Note: the PDK is modified. The flow below ran on IHP SG13G2 with a modified .lib file, in which the cells' delays, pin capacitances and power were randomly rescaled. The results are therefore not those of the original IHP SG13G2. The other PDK files (.lef, .gds, wire RC) are unchanged.

### src/rtl/ttm4_prog_loader.sv
// Byte-stream program loader for the TTM4 CPU: parses framed LO/HI word pairs,
// writes them to program memory and releases CPU reset only on a good checksum.
module ttm4_prog_loader #(
  parameter logic [7:0] START_BYTE = 8'hA5,
  parameter int         ADDR_W     = 8
) (
  input  logic              CLK,
  input  logic              RST,
  input  logic [7:0]        RX_DATA,
  input  logic              RX_VALID,
  output logic              RX_READY,
  output logic              WR_EN,
  output logic [ADDR_W-1:0] WR_ADDR,
  output logic [14:0]       WR_DATA,
  output logic              CPU_RST,
  output logic              DONE,
  output logic              ERR
);

  // state   | meaning
  // IDLE    | waiting for START_BYTE, other bytes dropped
  // COUNT   | next byte is the word count N (0 = 256)
  // LO      | next byte is instr[7:0]
  // HI      | next byte is instr[14:8], bit 7 must be clear
  // WRITE   | one-cycle memory write, no byte consumed
  // CHK     | next byte is the XOR checksum
  typedef enum logic [2:0] {S_IDLE, S_COUNT, S_LO, S_HI, S_WRITE, S_CHK} state_t;

  state_t            state_q, state_d;
  logic [8:0]        cnt_q, cnt_d;
  logic [ADDR_W-1:0] addr_q, addr_d;
  logic [7:0]        lo_q, lo_d;
  logic [7:0]        ck_q, ck_d;
  logic [14:0]       wr_data_q, wr_data_d;
  logic              cpu_rst_q, cpu_rst_d;
  logic              done_q, done_d;
  logic              err_q, err_d;
  logic              rx_fire;

  assign RX_READY = !RST && (state_q != S_WRITE);
  assign rx_fire  = RX_VALID && RX_READY;

  always_comb begin
    state_d   = state_q;
    cnt_d     = cnt_q;
    addr_d    = addr_q;
    lo_d      = lo_q;
    ck_d      = ck_q;
    wr_data_d = wr_data_q;
    cpu_rst_d = cpu_rst_q;
    done_d    = done_q;
    err_d     = err_q;
    case (state_q)
      S_IDLE: begin
        if (rx_fire && (RX_DATA == START_BYTE)) begin
          state_d   = S_COUNT;
          cpu_rst_d = 1'b1;
          done_d    = 1'b0;
          err_d     = 1'b0;
          addr_d    = '0;
          ck_d      = 8'h00;
        end
      end
      S_COUNT: begin
        if (rx_fire) begin
          cnt_d   = (RX_DATA == 8'h00) ? 9'd256 : {1'b0, RX_DATA};
          ck_d    = ck_q ^ RX_DATA;
          state_d = S_LO;
        end
      end
      S_LO: begin
        if (rx_fire) begin
          lo_d    = RX_DATA;
          ck_d    = ck_q ^ RX_DATA;
          state_d = S_HI;
        end
      end
      S_HI: begin
        if (rx_fire) begin
          if (RX_DATA[7]) begin
            // Abort without writing; CPU stays held in reset
            err_d   = 1'b1;
            state_d = S_IDLE;
          end else begin
            ck_d      = ck_q ^ RX_DATA;
            wr_data_d = {RX_DATA[6:0], lo_q};
            state_d   = S_WRITE;
          end
        end
      end
      S_WRITE: begin
        addr_d  = addr_q + {{(ADDR_W-1){1'b0}}, 1'b1};
        cnt_d   = cnt_q - 9'd1;
        state_d = (cnt_q == 9'd1) ? S_CHK : S_LO;
      end
      S_CHK: begin
        if (rx_fire) begin
          if (RX_DATA == ck_q) begin
            done_d    = 1'b1;
            cpu_rst_d = 1'b0;
          end else begin
            err_d = 1'b1;
          end
          state_d = S_IDLE;
        end
      end
      default: state_d = S_IDLE;
    endcase
  end

  always_ff @(posedge CLK or posedge RST) begin
    if (RST) begin
      state_q   <= S_IDLE;
      cnt_q     <= 9'd0;
      addr_q    <= '0;
      lo_q      <= 8'h00;
      ck_q      <= 8'h00;
      wr_data_q <= 15'h0000;
      cpu_rst_q <= 1'b1;
      done_q    <= 1'b0;
      err_q     <= 1'b0;
    end else begin
      state_q   <= state_d;
      cnt_q     <= cnt_d;
      addr_q    <= addr_d;
      lo_q      <= lo_d;
      ck_q      <= ck_d;
      wr_data_q <= wr_data_d;
      cpu_rst_q <= cpu_rst_d;
      done_q    <= done_d;
      err_q     <= err_d;
    end
  end

  assign WR_EN   = (state_q == S_WRITE);
  assign WR_ADDR = addr_q;
  assign WR_DATA = wr_data_q;
  assign CPU_RST = cpu_rst_q;
  assign DONE    = done_q;
  assign ERR     = err_q;

endmodule

### config.mk
export PLATFORM = ihp-sg13g2
export DESIGN_NAME = ttm4_prog_loader
export DESIGN_NICKNAME = d
export VERILOG_FILES = /design/src/rtl/ttm4_prog_loader.sv
export SDC_FILE = /design/constraint.sdc
export NUM_CORES = 1
export LEC_CHECK = 0
export BUFFER_PORTS_ARGS = -buffer_cell sg13g2_buf_4
export CORE_MARGIN = 17
export CORE_UTILIZATION = 40
export CTS_CLUSTER_DIAMETER = 60
export DETAILED_ROUTE_END_ITERATION = 8
export LIB_FILES = /design/modified/sg13g2_stdcell_typ_1p20V_25C.lib
export PLACE_DENSITY = 0.7
export RECOVER_POWER = 25
export SETUP_SLACK_MARGIN = 0.3
export SLEW_MARGIN = 40
export SYNTH_ARGS = -nofsm -noshare
export SYNTH_HDL_FRONTEND = slang
export SYNTH_SLANG_ARGS = --single-unit
### constraint.sdc
create_clock -name CLK -period 1.5 [get_ports CLK]
set_input_delay 0.075 -clock CLK [delete_from_list [all_inputs] [get_ports CLK]]
set_output_delay 0.075 -clock CLK [all_outputs]
set_load 0.02 [all_outputs]
### ihp-sg13g2_excerpts/config.mk
# Some lines of ihp-sg13g2/config.mk
# The design's config.mk overrides what is set with ?=.
export DONT_USE_CELLS += \
sg13g2_lgcp_1 \
sg13g2_sighold \
sg13g2_slgcp_1 \
sg13g2_dfrbp_2
export IO_PLACER_V ?= Metal2
export IO_PLACER_H ?= Metal3
export MIN_ROUTING_LAYER    ?= Metal2
export MAX_ROUTING_LAYER    ?= Metal5
### ihp-sg13g2_excerpts/tech.lef
# Some lines of ihp-sg13g2/lef/sg13g2_tech.lef
LAYER Metal2
  TYPE ROUTING ;
  DIRECTION VERTICAL ;
  PITCH 0.48 ;
  WIDTH 0.20 ;
END Metal2
LAYER Metal3
  TYPE ROUTING ;
  DIRECTION HORIZONTAL ;
  PITCH 0.42 ;
  WIDTH 0.20 ;
END Metal3
LAYER Metal4
  TYPE ROUTING ;
  DIRECTION VERTICAL ;
  PITCH 0.48 ;
  WIDTH 0.20 ;
END Metal4
LAYER Metal5
  TYPE ROUTING ;
  DIRECTION HORIZONTAL ;
  PITCH 0.42 ;
  WIDTH 0.20 ;
END Metal5
# Some lines of ihp-sg13g2/lef/sg13g2_stdcell.lef
SITE CoreSite
  CLASS CORE ;
  SIZE 0.48 BY 3.78 ;
END CoreSite
### ihp-sg13g2_excerpts/setRC.tcl
# Some lines of ihp-sg13g2/setRC.tcl
# Resistance in kohm and capacitance in pF, per um of wire. Final timing uses extracted values instead.
set_layer_rc -layer Metal2 -resistance 2.53519E-03 -capacitance 1.69121E-04
set_layer_rc -layer Metal3 -resistance 1.54329E-03 -capacitance 1.82832E-04
set_layer_rc -layer Metal4 -resistance 6.31424E-04 -capacitance 1.66454E-04
set_layer_rc -layer Metal5 -resistance 6.84051E-04 -capacitance 8.57431E-05
set_wire_rc -signal -resistance 2.07259E-03 -capacitance 1.73072E-04
set_wire_rc -clock -resistance 2.48603E-03 -capacitance 1.44812E-04
### ihp-sg13g2_excerpts/modified/cells.lib
/* modified .lib: these are not the original PDK's values */
/* An excerpt, not the whole library; the values are the modified ones that the flow read. Cells:
   for some kinds of gate, the type with the most instances after synthesis of run 1. It also covers
   part of the worst setup path after layout of run 1. Some of that path's arcs have their delay
   table, with only the index points near the path's slews and loads. Of an arc's conditions, only
   those that set its delay on the path are kept. The other tables are samples, cut to their first
   index points. Other cells, attributes and tables are omitted. */
/* /design/modified/sg13g2_stdcell_typ_1p20V_25C.lib (modified) */
library (sg13g2_stdcell_typ_1p20V_25C) {
  delay_model : table_lookup;
  capacitive_load_unit (1,pf);
  leakage_power_unit : "1pW";
  time_unit : "1ns";
  voltage_unit : "1V";
  nom_voltage : 1.2;
  power_lut_template (POWER_7x7ds1) {
    variable_1 : input_transition_time;
    variable_2 : total_output_net_capacitance;
  }
  lu_table_template (TIMING_DELAY_7x7ds1) {
    variable_1 : input_net_transition;
    variable_2 : total_output_net_capacitance;
  }
  power_lut_template (passive_POWER_7x1ds1) {
    variable_1 : input_transition_time;
  }
  cell (sg13g2_a21oi_1) {
    area : 9.072;
    cell_leakage_power : 185.453;
    pin (Y) {
      direction : "output";
      function : "!((A1*A2)+B1)";
      timing () {
        related_pin : "A1";
        timing_sense : negative_unate;
        timing_type : combinational;
        cell_rise (TIMING_DELAY_7x7ds1) {
          index_1 ("0.0186, 0.0966");
          index_2 ("0.001, 0.0234");
          values ( \
            "0.0534776, 0.203721", \
            "0.0828185, 0.240725" \
          );
        }
      }
    }
    pin (A1) {
      direction : "input";
      capacitance : 0.00274267;
    }
    pin (A2) {
      direction : "input";
      capacitance : 0.00277504;
    }
    pin (B1) {
      direction : "input";
      capacitance : 0.00261924;
    }
  }
  cell (sg13g2_and3_1) {
    area : 12.7008;
    cell_leakage_power : 212.66;
    pin (X) {
      direction : "output";
      function : "(A*B*C)";
      timing () {
        related_pin : "A";
        timing_sense : positive_unate;
        timing_type : combinational;
        cell_rise (TIMING_DELAY_7x7ds1) {
          index_1 ("0.0186, 0.0966");
          index_2 ("0.001, 0.0234");
          values ( \
            "0.0845064, 0.155578", \
            "0.114398, 0.185949" \
          );
        }
      }
    }
    pin (A) {
      direction : "input";
      capacitance : 0.00284001;
    }
    pin (B) {
      direction : "input";
      capacitance : 0.00281614;
    }
    pin (C) {
      direction : "input";
      capacitance : 0.00282518;
    }
  }
  cell (sg13g2_buf_8) {
    area : 23.5872;
    cell_leakage_power : 782.74;
    pin (X) {
      direction : "output";
      function : "A";
      timing () {
        related_pin : "A";
        timing_sense : positive_unate;
        timing_type : combinational;
        cell_rise (TIMING_DELAY_7x7ds1) {
          index_1 ("0.0186, 0.0966");
          index_2 ("0.001, 0.1872, 0.312");
          values ( \
            "0.0419028, 0.0965332, 0.129434", \
            "0.0702589, 0.125771, 0.15856" \
          );
        }
      }
    }
    pin (A) {
      direction : "input";
      capacitance : 0.00659565;
    }
  }
  cell (sg13g2_dfrbpq_1) {
    area : 48.9888;
    cell_leakage_power : 929.139;
    pin (Q) {
      direction : "output";
      function : "IQ";
      timing () {
        related_pin : "CLK";
        timing_sense : non_unate;
        timing_type : rising_edge;
        cell_fall (TIMING_DELAY_7x7ds1) {
          index_1 ("0.0186, 0.0966, 0.174");
          index_2 ("0.001, 0.0234, 0.039, 0.0648");
          values ( \
            "0.146571, 0.198662, 0.231544, 0.285816", \
            "0.182299, 0.23451, 0.267523, 0.321766", \
            "0.206318, 0.258502, 0.291478, 0.345704" \
          );
        }
      }
    }
    pin (CLK) {
      direction : "input";
      capacitance : 0.00229883;
      internal_power () {
        rise_power (passive_POWER_7x1ds1) {
          index_1 ("0.0186, 0.0966");
          values ( \
            "0.0122619, 0.0118332" \
          );
        }
      }
    }
    pin (D) {
      direction : "input";
      capacitance : 0.00117828;
    }
    pin (RESET_B) {
      direction : "input";
      capacitance : 0.00422193;
    }
    ff (IQ,IQN) {
      clear : "RESET_B'";
      clocked_on : "CLK";
      next_state : "D";
    }
  }
  cell (sg13g2_inv_1) {
    area : 5.4432;
    cell_leakage_power : 69.3035;
    pin (Y) {
      direction : "output";
      function : "!(A)";
      timing () {
        related_pin : "A";
        timing_sense : negative_unate;
        timing_type : combinational;
        cell_rise (TIMING_DELAY_7x7ds1) {
          index_1 ("0.0186, 0.0966, 0.174");
          index_2 ("0.001, 0.0234");
          values ( \
            "0.0273511, 0.112913", \
            "0.0529784, 0.169414", \
            "0.0657809, 0.21417" \
          );
        }
      }
    }
    pin (A) {
      direction : "input";
      capacitance : 0.0031542;
    }
  }
  cell (sg13g2_mux2_1) {
    area : 18.144;
    cell_leakage_power : 278.363;
    pin (X) {
      direction : "output";
      function : "(!S*A0)+(S*A1)";
      timing () {
        related_pin : "S";
        timing_sense : negative_unate;
        timing_type : combinational;
        when : "(A0 * !A1)";
        cell_fall (TIMING_DELAY_7x7ds1) {
          index_1 ("0.0186, 0.0966, 0.174");
          index_2 ("0.001, 0.0234");
          values ( \
            "0.177417, 0.261996", \
            "0.22015, 0.304636", \
            "0.24738, 0.331716" \
          );
        }
      }
      internal_power () {
        related_pin : "S";
        rise_power (POWER_7x7ds1) {
          index_1 ("0.0186, 0.0966, 0.174");
          index_2 ("0.001, 0.0234");
          values ( \
            "0.0084414, 0.00879535", \
            "0.00835645, 0.00869246", \
            "0.00832743, 0.0085976" \
          );
        }
      }
    }
    pin (A0) {
      direction : "input";
      capacitance : 0.00297519;
    }
    pin (A1) {
      direction : "input";
      capacitance : 0.00308653;
    }
    pin (S) {
      direction : "input";
      capacitance : 0.00540383;
    }
  }
  cell (sg13g2_nand2_1) {
    area : 7.2576;
    cell_leakage_power : 82.8705;
    pin (Y) {
      direction : "output";
      function : "!(A*B)";
    }
    pin (A) {
      direction : "input";
      capacitance : 0.00239532;
    }
    pin (B) {
      direction : "input";
      capacitance : 0.00247184;
    }
  }
  cell (sg13g2_nand4_1) {
    area : 10.8864;
    pin (Y) {
      direction : "output";
      function : "!(A*B*C*D)";
      timing () {
        related_pin : "C";
        timing_sense : negative_unate;
        timing_type : combinational;
        cell_fall (TIMING_DELAY_7x7ds1) {
          index_1 ("0.0966, 0.174");
          index_2 ("0.001, 0.0234, 0.039");
          values ( \
            "0.083872, 0.229682, 0.328021", \
            "0.0982104, 0.250536, 0.34943" \
          );
        }
      }
    }
    pin (A) {
      direction : "input";
      capacitance : 0.00238295;
    }
    pin (B) {
      direction : "input";
      capacitance : 0.00249858;
    }
    pin (C) {
      direction : "input";
      capacitance : 0.00251413;
    }
    pin (D) {
      direction : "input";
      capacitance : 0.00248945;
    }
  }
  cell (sg13g2_nor2_1) {
    area : 7.2576;
    cell_leakage_power : 79.6066;
    pin (Y) {
      direction : "output";
      function : "!(A+B)";
    }
    pin (A) {
      direction : "input";
      capacitance : 0.00270621;
    }
    pin (B) {
      direction : "input";
      capacitance : 0.00259796;
    }
  }
  cell (sg13g2_nor4_1) {
    area : 10.8864;
    pin (Y) {
      direction : "output";
      function : "!(A+B+C+D)";
      timing () {
        related_pin : "D";
        timing_sense : negative_unate;
        timing_type : combinational;
        cell_rise (TIMING_DELAY_7x7ds1) {
          index_1 ("0.174, 0.3294, 0.6408");
          index_2 ("0.001, 0.0234, 0.039");
          values ( \
            "0.0849054, 0.291014, 0.427255", \
            "0.105249, 0.333691, 0.470795", \
            "0.134664, 0.409786, 0.557076" \
          );
        }
      }
    }
    pin (A) {
      direction : "input";
      capacitance : 0.00265821;
    }
    pin (B) {
      direction : "input";
      capacitance : 0.00267267;
    }
    pin (C) {
      direction : "input";
      capacitance : 0.00264537;
    }
    pin (D) {
      direction : "input";
      capacitance : 0.00252101;
    }
  }
  cell (sg13g2_o21ai_1) {
    area : 9.072;
    cell_leakage_power : 145.636;
    pin (Y) {
      direction : "output";
      function : "!((A1+A2)*B1)";
      timing () {
        related_pin : "B1";
        timing_sense : negative_unate;
        timing_type : combinational;
        when : "(!A1 * A2)";
        cell_rise (TIMING_DELAY_7x7ds1) {
          index_1 ("0.0186, 0.0966");
          index_2 ("0.001, 0.0234");
          values ( \
            "0.0275219, 0.109056", \
            "0.0524916, 0.154619" \
          );
        }
      }
      internal_power () {
        related_pin : "B1";
        rise_power (POWER_7x7ds1) {
          index_1 ("0.0186, 0.0966, 0.174");
          index_2 ("0.001, 0.0234");
          values ( \
            "0.00134639, 0.00175468", \
            "0.00122446, 0.00156704", \
            "0.00134234, 0.00145203" \
          );
        }
      }
    }
    pin (A1) {
      direction : "input";
      capacitance : 0.00357384;
    }
    pin (A2) {
      direction : "input";
      capacitance : 0.00354104;
    }
    pin (B1) {
      direction : "input";
      capacitance : 0.00340221;
    }
  }
  cell (sg13g2_or3_1) {
    area : 12.7008;
    cell_leakage_power : 240.188;
    pin (X) {
      direction : "output";
      function : "(A+B+C)";
      timing () {
        related_pin : "A";
        timing_sense : positive_unate;
        timing_type : combinational;
        cell_rise (TIMING_DELAY_7x7ds1) {
          index_1 ("0.0186, 0.0966, 0.174");
          index_2 ("0.001, 0.0234");
          values ( \
            "0.071012, 0.145417", \
            "0.115986, 0.190825", \
            "0.146563, 0.222603" \
          );
        }
      }
    }
    pin (A) {
      direction : "input";
      capacitance : 0.0020235;
    }
    pin (B) {
      direction : "input";
      capacitance : 0.00197155;
    }
    pin (C) {
      direction : "input";
      capacitance : 0.0018744;
    }
  }
  cell (sg13g2_xnor2_1) {
    area : 14.5152;
    cell_leakage_power : 206.453;
    pin (Y) {
      direction : "output";
      function : "!(A^B)";
      timing () {
        related_pin : "A";
        timing_sense : non_unate;
        timing_type : combinational;
        cell_rise (TIMING_DELAY_7x7ds1) {
          index_1 ("0.0186, 0.0966");
          index_2 ("0.001, 0.0234");
          values ( \
            "0.0484125, 0.165909", \
            "0.0729246, 0.194539" \
          );
        }
      }
    }
    pin (A) {
      direction : "input";
      capacitance : 0.00410391;
    }
    pin (B) {
      direction : "input";
      capacitance : 0.00371447;
    }
  }
}
The following results are with the modified .lib, not the original.
The excerpt's cells in the synthesized netlist of run 1
cells by type
  cell              number  area (um2)
  dfrbpq_1          54      2645.4
  o21ai_1           32      290.3
  nor2_1            27      196.0
  mux2_1            23      417.3
  nand2_1           15      108.9
  a21oi_1           14      127.0
  inv_1             13      70.8
  buf_8             9       212.3
  nand4_1           7       76.2
  xnor2_1           5       72.6
  nor4_1            5       54.4
  or3_1             4       50.8
  and3_1            2       25.4
  other types (20)  71      760.2
  all cells         281     5107.5

Worst setup path after layout of run 1, arc by arc
With extracted wires. A load is pins plus wire; the timer also models wire resistance, so a delay can differ from the table's value at that load.

launch
  path kind = reg-to-reg
  clock arrival at the launching flip-flop = 0.1662 ns

arcs
  cell      arc       edge in and out  wire delay to the input (ns)  slew at the input (ns)  load (pF)  cell delay (ns)
  dfrbpq_1  CLK to Q  rise to fall     0.0000                        0.0438                  0.0299     0.2238
  nor2_1    A to Y    fall to rise     0.0003                        0.0923                  0.0150     0.1114
  nand4_1   C to Y    rise to fall     0.0001                        0.1052                  0.0217     0.2205
  nor4_1    D to Y    fall to rise     0.0004                        0.2116                  0.0073     0.1493
  mux2_1    S to X    rise to fall     0.0001                        0.1457                  0.0037     0.2477
  o21ai_1   B1 to Y   fall to rise     0.0000                        0.0474                  0.0048     0.0519

at the end point
  data arrival time = 1.1717 ns
  data required time = 1.5248 ns
  path slack = 0.3531 ns

The following results are with the modified .lib, not the original.
==> impl_metrics.py, run 1 <==
metrics = {
    "run_status": {
        "outcome": "completed",
    },
    "die": {
        "start_util_pct": 41.5,
        "dieArea_um2": 21600,
        "num_rows": 29,
        "ios": 39,
        "coreArea_um2": 12300,
        "die_w_um": 147,
        "die_h_um": 147,
        "taps": 0,
    },
    "worst_setup_path": {
        "reg2reg_slack_ns": 0.35,
        "crit_path_end_kind": "flop",
        "worstReg2RegEnd": "cnt_q[6]",
        "r2r_cells": 5,
        "worstSetupPathType": "reg -> reg",
        "worstPathRequired_ns": 1.52,
        "cp.arrival_ns": 1.17,
        "start_kind": "flop",
        "path_max_fanout": 8,
        "rr_startpoint": "state_q[0]",
    },
    "drt": {
        "drcViolationCount": 0,
        "vias_per_cell": 6.53,
        "wl_mm": 8.64,
        "dr.pass1.iters": 4,
        "antenna_left": 0,
        "drt_iter0_drc": 153,
        "wire_per_inst_um": 26.0,
        "vias": 2168,
    },
    "run": {
        "maxCapViolCount": 0,
    },
    "pwr": {
        "cellPowerDensity_nw_per_um2": 866,
        "total_power_mw": 4.84,
        "p_leak_nw": 506,
        "ir_drop_mv": 11.5,
    },
    "timing": {
        "skew_ns": 0.0117,
        "finalHoldViolCount": 0,
        "period_minus_slack_ns": 1.15,
        "finalCritPeriodShare_pct": 76.5,
        "relSlewSlack_pct": 87.8,
        "fanout_violations": 0,
        "tightest_slew_ns": 0.307,
        "rsz0062_at_grt": "no",
        "whs_ns": 0.0949,
        "clock.fmax_mhz": 872,
        "tns_ns": 0,
        "setup_viol": 0,
        "slew_violations": 0,
    },
    "min_path": {
        "hold_end": "ck_q[0]",
        "min_path_cells": 3,
        "hp-start": "RX_DATA[0]",
        "hp-class": "in -> reg",
    },
    "clock_tree": {
        "cts.sinks": 54,
        "cts_buffer_depth": 2,
        "cts-buffers-inserted": 9,
        "cts_hold_buf": 0,
        "h-tree-depth": 3,
        "root_buffer": "buf_4",
        "cts.reportedPaths.clkPinSlew_ns": 0.04,
        "post_cts_resized": 0,
        "cts_setup_buffers": 0,
        "cts_tree": "done",
        "clock_latency_ns": 0.17,
    },
    "synthesis": {
        "synthDistinctLibCells": 33,
        "syn_nets": 292,
        "yosysSeqAreaShare_pct": 51.8,
        "netlist_area_um2": 5110,
        "ys_ff_latch": 54,
        "ys.warnings.count": 1,
        "syn_inst": 281,
        "syn_area_per_cell_um2": 18.2,
    },
    "global_routing": {
        "antenna_found_initial": 0,
        "grt_pass1_vias": 2149,
        "grt_max_degree": 9,
        "grt_pass1_wl_mm": 13.8,
        "grt_usage_pct": 5.66,
        "overflow": 0,
    },
    "placement": {
        "gp_congestion": 0.445,
        "port-buffer-count": 38,
        "dpl.hpwl_mm": 6.56,
    },
    "cells_and_area": {
        "syn_to_final_growth_pct": 9.52,
        "antenna_cells": 0,
        "nNetsFinal": 343,
        "final_core_util_pct": 45.4,
        "drive_above_1_share_pct": 14.8,
    },
}
[synthesized netlist by cell type]
library cell | instances | area (um2)
nor2b_2 | 1 | 12.7
buf_4 | 2 | 29.0
or3_2 | 1 | 14.5
nand2b_1 | 12 | 109
a221oi_1 | 2 | 29.0
inv_1 | 13 | 70.8
a21o_1 | 5 | 63.5
nand3_1 | 12 | 109
nand2b_2 | 1 | 14.5
dfrbpq_1 | 54 | 2650
xor2_1 | 4 | 58.1
buf_2 | 3 | 27.2
a21oi_1 | 14 | 127
nor3_2 | 2 | 32.7
nand4_1 | 7 | 76.2
xnor2_1 | 5 | 72.6
nand2_1 | 15 | 109
and2_1 | 1 | 9.07
or4_1 | 1 | 14.5
and4_1 | 1 | 14.5
mux2_1 | 23 | 417
nand3b_1 | 1 | 12.7
nor3_1 | 8 | 72.6
or3_1 | 4 | 50.8
buf_1 | 6 | 43.5
nor2b_1 | 3 | 27.2
nor2_1 | 27 | 196
buf_8 | 9 | 212
and3_1 | 2 | 25.4
o21ai_1 | 32 | 290
or2_1 | 3 | 27.2
mux2_2 | 2 | 39.9
nor4_1 | 5 | 54.4
[per-stage QoR]
step	std cells	worst slack, ns	instance area, um2
final	332	0.353	5590
after global placement	321	0.343	5510
after global routing	332	0.304	5590
after floorplan	281	0.532	5110
after CTS	332	0.338	5660
after detailed placement	321	0.318	5510
[where the power goes]
part | total, mW | internal (mW) | switching (mW)
logic | 1.09 | 0.533 | 0.553
clock network | 0.493 | 0.225 | 0.268
registers | 3.26 | 3.02 | 0.247
total | 4.84 | 3.77 | 1.07
[cell usage in the layout (no fill, tap or decap), types with 2 or more instances in the layout]
| cell | n |
|---|---|
| nand3_1 | 12 |
| inv_1 | 13 |
| buf_4 | 38 |
| or2_1 | 3 |
| buf_1 | 29 |
| a21o_1 | 5 |
| mux2_1 | 23 |
| o21ai_1 | 32 |
| a21oi_1 | 14 |
| nand2_1 | 15 |
| xor2_1 | 4 |
| and3_1 | 2 |
| or3_1 | 4 |
| mux2_2 | 2 |
| nand2b_1 | 12 |
| nor2_1 | 27 |
| dfrbpq_1 | 54 |
| xnor2_1 | 5 |
| nor3_2 | 2 |
| nor3_1 | 8 |
| buf_2 | 4 |
| nor4_1 | 5 |
| a221oi_1 | 2 |
| nand4_1 | 7 |
| nor2b_1 | 3 |
[routing by layer]
layer / global-route usage [%] / wire (um) / part of all wire [%] / vias up
Metal3: 8.53 / 3700 / 43 / 53
Metal1: - / - / - / 1111
Metal5: 0 / 0 / 0 / -
Metal2: 14.8 / 4680 / 54 / 1004
Metal4: 0 / 256 / 3.0 / 0
[how the worst max path moves through the flow]
| stage | endpoint | cells after the start | from |
|---|---|---|---|
| final | cnt_q[6] | 5 | state_q[0] |
| after global routing | cnt_q[5] | 5 | state_q[0] |
| after CTS | WR_DATA[9] | 6 | state_q[0] |
| after detailed placement | WR_ADDR[4] | 7 | RX_DATA[1] |
| after global placement | WR_ADDR[4] | 7 | RX_DATA[1] |
| after floorplan | cnt_q[7] | 7 | state_q[2] |
[cell families (layout without fill, tap and decap cells)]
| family | Yosys count | count (layout) | share of synthesized area (%) |
|---|---|---|---|
| and+or+nand+nor | 107 | 107 | 19.2 |
| DFF | 54 | 54 | 51.8 |
| AOI/OAI and AO/OA | 53 | 53 | 9.98 |
| buffers and inverters | 33 | 84 | 7.50 |
| muxes | 25 | 25 | 8.95 |
| xor gates and xnor gates | 9 | 9 | 2.56 |
[worst max-delay path: stages (launching register included)]
cell	delay (ns)
dfrbpq_1	0.22
nor2_1	0.11
nand4_1	0.22
nor4_1	0.15
mux2_1	0.25
o21ai_1	0.05
[layout make-up]
type                    count  area [um2]
inverters                  13        70.8
fillers                   723        6720
flip-flops and latches     54        2650
multi-input cells         194        2080
repair buffers             60         650
clock buffers              11         149
[state kept, by name, indices dropped and copies added (netlist names)]
name and count:
cnt_q 9, ck_q 8, state_q 3, CPU_RST 1, lo_q 8, WR_ADDR 8, DONE 1, WR_DATA 15
ERR 1
No activity file was read; power rests on OpenSTA's default activity.
==> inputs of run 2 (changes only) <==
- clock period: 1.5 -> 1.1 ns (I/O delays scaled with it)
The following results are with the modified .lib, not the original.
==> run 2 against run 1 <==
Register-to-register slack got worse by 0.20 ns. Highest routed layer unchanged. Sequential power increased by 37%. Largest cell class unchanged. Combinational power up 83%. Sequential cell count stayed put. First-iteration DRC count unchanged.
==> impl_metrics.py, run 2 (synthesized netlist as in run 1, its figures left out) <==
metrics = {
    "min_path": {
        "hp-start": "RX_DATA[3]",
        "hp-class": "in -> reg",
        "min_path_cells": 3,
        "hold_end": "ck_q[3]",
    },
    "worst_setup_path": {
        "path_cells": "nand3b_1, buf_1, buf_1, buf_2, nor3_2, buf_8, buf_8, mux2_2",
        "cp-startpoint": "state_q[0]",
        "worstSetupPathType": "reg -> reg",
        "crit_buf_inv": 5,
        "worstReg2RegEnd": "WR_DATA[9]",
        "cp.arrival_ns": 0.99,
        "crit_path_end_kind": "flop",
        "rr_startpoint": "state_q[0]",
        "start_kind": "flop",
        "r2r_cells": 8,
        "path_max_fanout": 5,
        "cpPeakStageDelay_ns": 0.21,
        "slowest_stage": "mux2_2",
        "worstPathRequired_ns": 1.14,
        "path_delay_family": "buffers and inverters",
        "reg2reg_slack_ns": 0.16,
    },
    "die": {
        "ios": 39,
        "dieArea_um2": 21600,
        "die_w_um": 147,
        "coreArea_um2": 12300,
        "start_util_pct": 41.5,
        "taps": 0,
        "num_rows": 29,
        "die_h_um": 147,
    },
    "run": {
        "maxCapViolCount": 0,
    },
    "timing": {
        "finalCritPeriodShare_pct": 85.9,
        "rsz0062_at_grt": "yes",
        "slew_violations": 0,
        "skew_ns": 0.00467,
        "relSlewSlack_pct": 91.0,
        "period_minus_slack_ns": 0.945,
        "setup_ws_ns": 0.155,
        "finalHoldViolCount": 0,
        "fanout_violations": 0,
        "tns_ns": 0,
        "setup_viol": 0,
        "clock.fmax_mhz": 1060,
        "tightest_slew_ns": 0.226,
    },
    "clock_tree": {
        "cts.reportedPaths.clkPinSlew_ns": 0.04,
        "cts_tree": "done",
        "cts_buffer_depth": 2,
        "cts.sinks": 54,
        "h-tree-depth": 3,
        "root_buffer": "buf_4",
        "clock_latency_ns": 0.16,
        "cts-buffers-inserted": 9,
    },
    "cells_and_area": {
        "mostFrequentLayoutCell": "buf_1",
        "drive_above_1_share_pct": 30.5,
        "syn_to_final_growth_pct": 31.9,
        "layout_common_cells": "buf_1 (67), buf_4 (46), dfrbpq_1 (44), o21ai_1 (32), mux2_1 (23)",
        "nNetsFinal": 413,
        "antenna_cells": 0,
        "largest_reg_flops": 15,
    },
    "drt": {
        "wire_per_inst_um": 24.3,
        "antenna_left": 0,
        "wl_metal2_mm": 5.32,
        "route.metal3.wl_mm": 4.11,
        "wl_metal4_um": 440,
        "wl_mm": 9.87,
        "dr.pass1.iters": 4,
        "vias_per_cell": 5.96,
        "vias": 2427,
        "drcViolationCount": 0,
        "drt_iter0_drc": 153,
    },
    "global_routing": {
        "grt_usage_pct": 6.15,
        "grt_pass1_wl_mm": 15.2,
        "antenna_found_initial": 0,
        "overflow": 0,
        "grt_pass1_vias": 2380,
        "grt_max_degree": 9,
    },
    "placement": {
        "gp_congestion": 0.469,
        "dp_slack_ns": 0.0612,
        "port-buffer-count": 38,
        "dpl.hpwl_mm": 6.60,
    },
    "pwr": {
        "p_leak_nw": 458,
        "p_int_mw": 5.59,
        "switchingPower_mw": 1.61,
        "cellPowerDensity_nw_per_um2": 1070,
        "pwr-share-clk_pct": 10.1,
        "comb_power_share_pct": 27.7,
        "p_seq_share_pct": 62.2,
        "switching_share_pct": 22.4,
        "ir_drop_mv": 13.6,
    },
    "run_status": {
        "outcome": "completed",
    },
}
-- run 2: power groups by stage --
stage	sequential, mW	clock (mW)	combinational (mW)
5_1_grt	4.54	0.828	2.19
6_report	4.48	0.730	2.00
2_1_floorplan	4.58	0	0.939
3_3_place_gp	4.49	0	1.54
3_5_place_dp	4.51	0	1.57
4_1_cts	4.48	0.755	1.88
-- run 2: worst max-delay path by stage --
| stage | cells past startpoint | end |
|---|---|---|
| 2_1_floorplan | 7 | WR_ADDR[7] |
| 3_3_place_gp | 6 | cnt_q[7] |
| 3_5_place_dp | 7 | WR_ADDR[1] |
| 4_1_cts | 7 | WR_DATA[9] |
| 5_1_grt | 8 | WR_DATA[9] |
| 6_report | 8 | WR_DATA[9] |
-- run 2: metrics by stage --
| stage | utilization, % | instances | power [mW] | hold WS (ns) | area [um2] |
|---|---|---|---|---|---|
| final | 54.7 | 407 | 7.20 | 0.0727 | 6740 |
| after floorplan | - | 281 | 5.52 | 0.153 | 5240 |
| after global routing | 54.7 | 407 | 7.55 | 0.0589 | 6740 |
| after CTS | 52.4 | 387 | 7.11 | 0.0596 | 6450 |
| after detailed placement | 45.5 | 326 | 6.08 | 0.238 | 5610 |
| after global placement | 45.5 | 326 | 6.03 | 0.231 | 5610 |
-- run 2: repair_timing --
action	in CTS	in global routing
setup endpoints to repair	56	56
hold buffers	0	0
endpoints found under the hold margin	0	0
setup buffers	45	20
cloned	0	0
gates resized for setup	57	22
pin swaps	35	19
-- run 2: final cells by class --
type | count | area [um2]
Fill cell | 656 | 5580
Sequential cell | 54 | 2660
Inverter | 13 | 78.0
Timing Repair Buffer | 130 | 1590
Clock buffer | 16 | 185
Multi-Input combinational cell | 194 | 2220
-- run 2: worst reg2reg max path, stage by stage, from the launching register on --
cell      delay [ns]
dfrbpq_2        0.18
nand3b_1        0.08
buf_1           0.06
buf_1           0.05
buf_2           0.06
nor3_2          0.07
buf_8           0.08
buf_8           0.05
mux2_2          0.21
-- run 2: layer usage --
metal / track usage (%) / share of wire, %
Metal2: 16.2 / 54
Metal3: 9.25 / 42
Metal4: 0 / 4.5
Metal5: 0 / 0
==> inputs of run 3 (changes only) <==
- CORE_ASPECT_RATIO: not set -> 0.8
- SLEW_MARGIN: 40 -> not set
The following results are with the modified .lib, not the original.
==> run 3 against run 2 <==
Via count up 6.1%. Global-route usage up 0.44 points. Die area up 0.22%. Sequential share of layout area down 0.31 points. Sequential power about the same. Utilization up 0.41 points. Clock power down 5.8%. Fmax up 1.0%. Total power up 1.5%. Critical path type unchanged.
==> impl_metrics.py, run 3 (synthesized netlist as in run 1, its figures left out) <==
metrics = {
    "run_status": {
        "outcome": "completed",
    },
    "worst_setup_path": {
        "start_kind": "flop",
        "worstPathRequired_ns": 1.14,
        "cp.depth": 10,
        "slowest_stage": "dfrbpq_2",
        "cpPeakStageDelay_ns": 0.21,
        "worstReg2RegEnd": "cnt_q[1]",
        "worstSetupPathType": "reg -> reg",
        "path_cells": "buf_8, nor2b_2, buf_1, buf_2, nand2b_2, buf_2, buf_1, nor2_1, o21ai_1, nand3_1",
        "path_max_fanout": 4,
        "r2r_cells": 10,
        "rr_startpoint": "state_q[1]",
        "path_delay_family": "buffers and inverters",
        "reg2reg_slack_ns": 0.16,
        "crit_path_end_kind": "flop",
        "crit_buf_inv": 5,
        "cp.arrival_ns": 0.98,
    },
    "timing": {
        "tns_ns": 0,
        "rsz0062_at_grt": "yes",
        "setup_viol": 0,
        "finalHoldViolCount": 0,
        "relSlewSlack_pct": 91.8,
        "fanout_violations": 0,
        "slew_violations": 0,
        "period_minus_slack_ns": 0.935,
        "tightest_slew_ns": 0.206,
        "skew_ns": 0.00643,
        "finalCritPeriodShare_pct": 85.0,
        "clock.fmax_mhz": 1070,
    },
    "cells_and_area": {
        "nNetsFinal": 424,
        "stdcell_count": 413,
        "nFillCells": 640,
        "syn_to_final_growth_pct": 33.4,
        "drive_above_1_share_pct": 35.6,
        "largest_reg_flops": 15,
        "antenna_cells": 0,
        "layout_common_cells": "buf_1 (64), buf_4 (45), dfrbpq_1 (39), o21ai_1 (32), buf_2 (27)",
        "mostFrequentLayoutCell": "buf_1",
        "final_area_um2": 6810,
    },
    "drt": {
        "vias_per_cell": 6.24,
        "wl_mm": 10.8,
        "wire_per_inst_um": 26.1,
        "drt_iter0_drc": 217,
        "vias": 2576,
        "drcViolationCount": 0,
        "antenna_left": 0,
        "dr.pass1.iters": 5,
    },
    "global_routing": {
        "antenna_found_initial": 0,
        "grt_max_degree": 9,
        "grt_usage_pct": 6.59,
        "grt_pass1_wl_mm": 16.2,
        "grt_pass1_vias": 2513,
        "overflow": 0,
    },
    "die": {
        "ios": 39,
        "start_util_pct": 41.3,
        "dieArea_um2": 21700,
        "die_w_um": 160,
        "die_h_um": 135,
        "coreArea_um2": 12400,
        "num_rows": 26,
        "taps": 0,
    },
    "pwr": {
        "cellPowerDensity_nw_per_um2": 1070,
        "p_leak_nw": 459,
        "ir_drop_mv": 10.9,
    },
    "clock_tree": {
        "cts.sinks": 54,
        "root_buffer": "buf_4",
        "cts_tree": "done",
        "clock_latency_ns": 0.17,
        "cts-buffers-inserted": 9,
        "h-tree-depth": 3,
        "cts_buffer_depth": 2,
        "cts.reportedPaths.clkPinSlew_ns": 0.04,
    },
    "min_path": {
        "hp-class": "in -> reg",
        "hp-start": "RX_DATA[3]",
        "hold_end": "ck_q[3]",
        "min_path_cells": 3,
    },
    "placement": {
        "port-buffer-count": 38,
        "dpl_cell_area_um2": 5640,
        "gp_congestion": 0.465,
        "dpl.hpwl_mm": 6.84,
        "dp_cells": 330,
    },
    "run": {
        "maxCapViolCount": 0,
    },
}
run 3: timing repair:
| item | in CTS | in global routing |
|---|---|---|
| pin swaps | 33 | 19 |
| hold endpoints to repair | 0 | 0 |
| setup buffers | 54 | 18 |
| hold buffers | 0 | 0 |
| resized for setup | 70 | 27 |
| endpoints found under the setup margin | 55 | 56 |
run 3: final cells by class:
cell class	instances	area, um2	share of cell area, %
Multi-Input combinational cell	194	2280	33.4
Sequential cell	54	2670	39.2
Clock buffer	11	149	2.18
Inverter	13	78.0	1.15
Timing Repair Buffer	141	1630	24.0
run 3: worst max path at each step:
| stage | endpoint | slack [ns] | start |
|---|---|---|---|
| 2_1_floorplan | WR_ADDR[7] | 0.17 | RX_DATA[1] |
| 3_3_place_gp | WR_ADDR[2] | 0.11 | RX_DATA[1] |
| 3_5_place_dp | ck_q[2] | 0.09 | RX_DATA[1] |
| 4_1_cts | cnt_q[6] | 0.21 | state_q[0] |
| 5_1_grt | cnt_q[1] | 0.13 | state_q[1] |
| 6_report | cnt_q[1] | 0.16 | state_q[1] |
run 3: where the power goes:
group	switching, mW	internal (mW)
clock network	0.381	0.307
logic	0.962	1.16
registers	0.346	4.16
run 3: worst reg2reg max path, stage delays in order (launching register included):
cell,delay [ns]
dfrbpq_2,0.21
buf_8,0.06
nor2b_2,0.02
buf_1,0.05
buf_2,0.06
nand2b_2,0.03
buf_2,0.07
buf_1,0.07
nor2_1,0.04
o21ai_1,0.12
nand3_1,0.08
run 3: through the flow:
stage | setup slack [ns] | utilization, % | hold WS, ns | power [mW]
after detailed placement | 0.0856 | 45.6 | 0.230 | 6.11
after floorplan | 0.175 | - | 0.153 | 5.52
after global placement | 0.109 | 45.6 | 0.228 | 6.05
after CTS | 0.212 | 53.0 | 0.0474 | 7.12
after global routing | 0.126 | 55.1 | 0.0457 | 7.65
final | 0.165 | 55.1 | 0.0515 | 7.31
run 3: per-layer routing:
layer | vias up | routed length [um] | GRT usage (%)
Metal3 | 104 | 4590 | 10.0
Metal4 | 4 | 518 | 0
Metal1 | 1276 | - | -
Metal5 | - | 43 | 0
Metal2 | 1192 | 5640 | 17.3
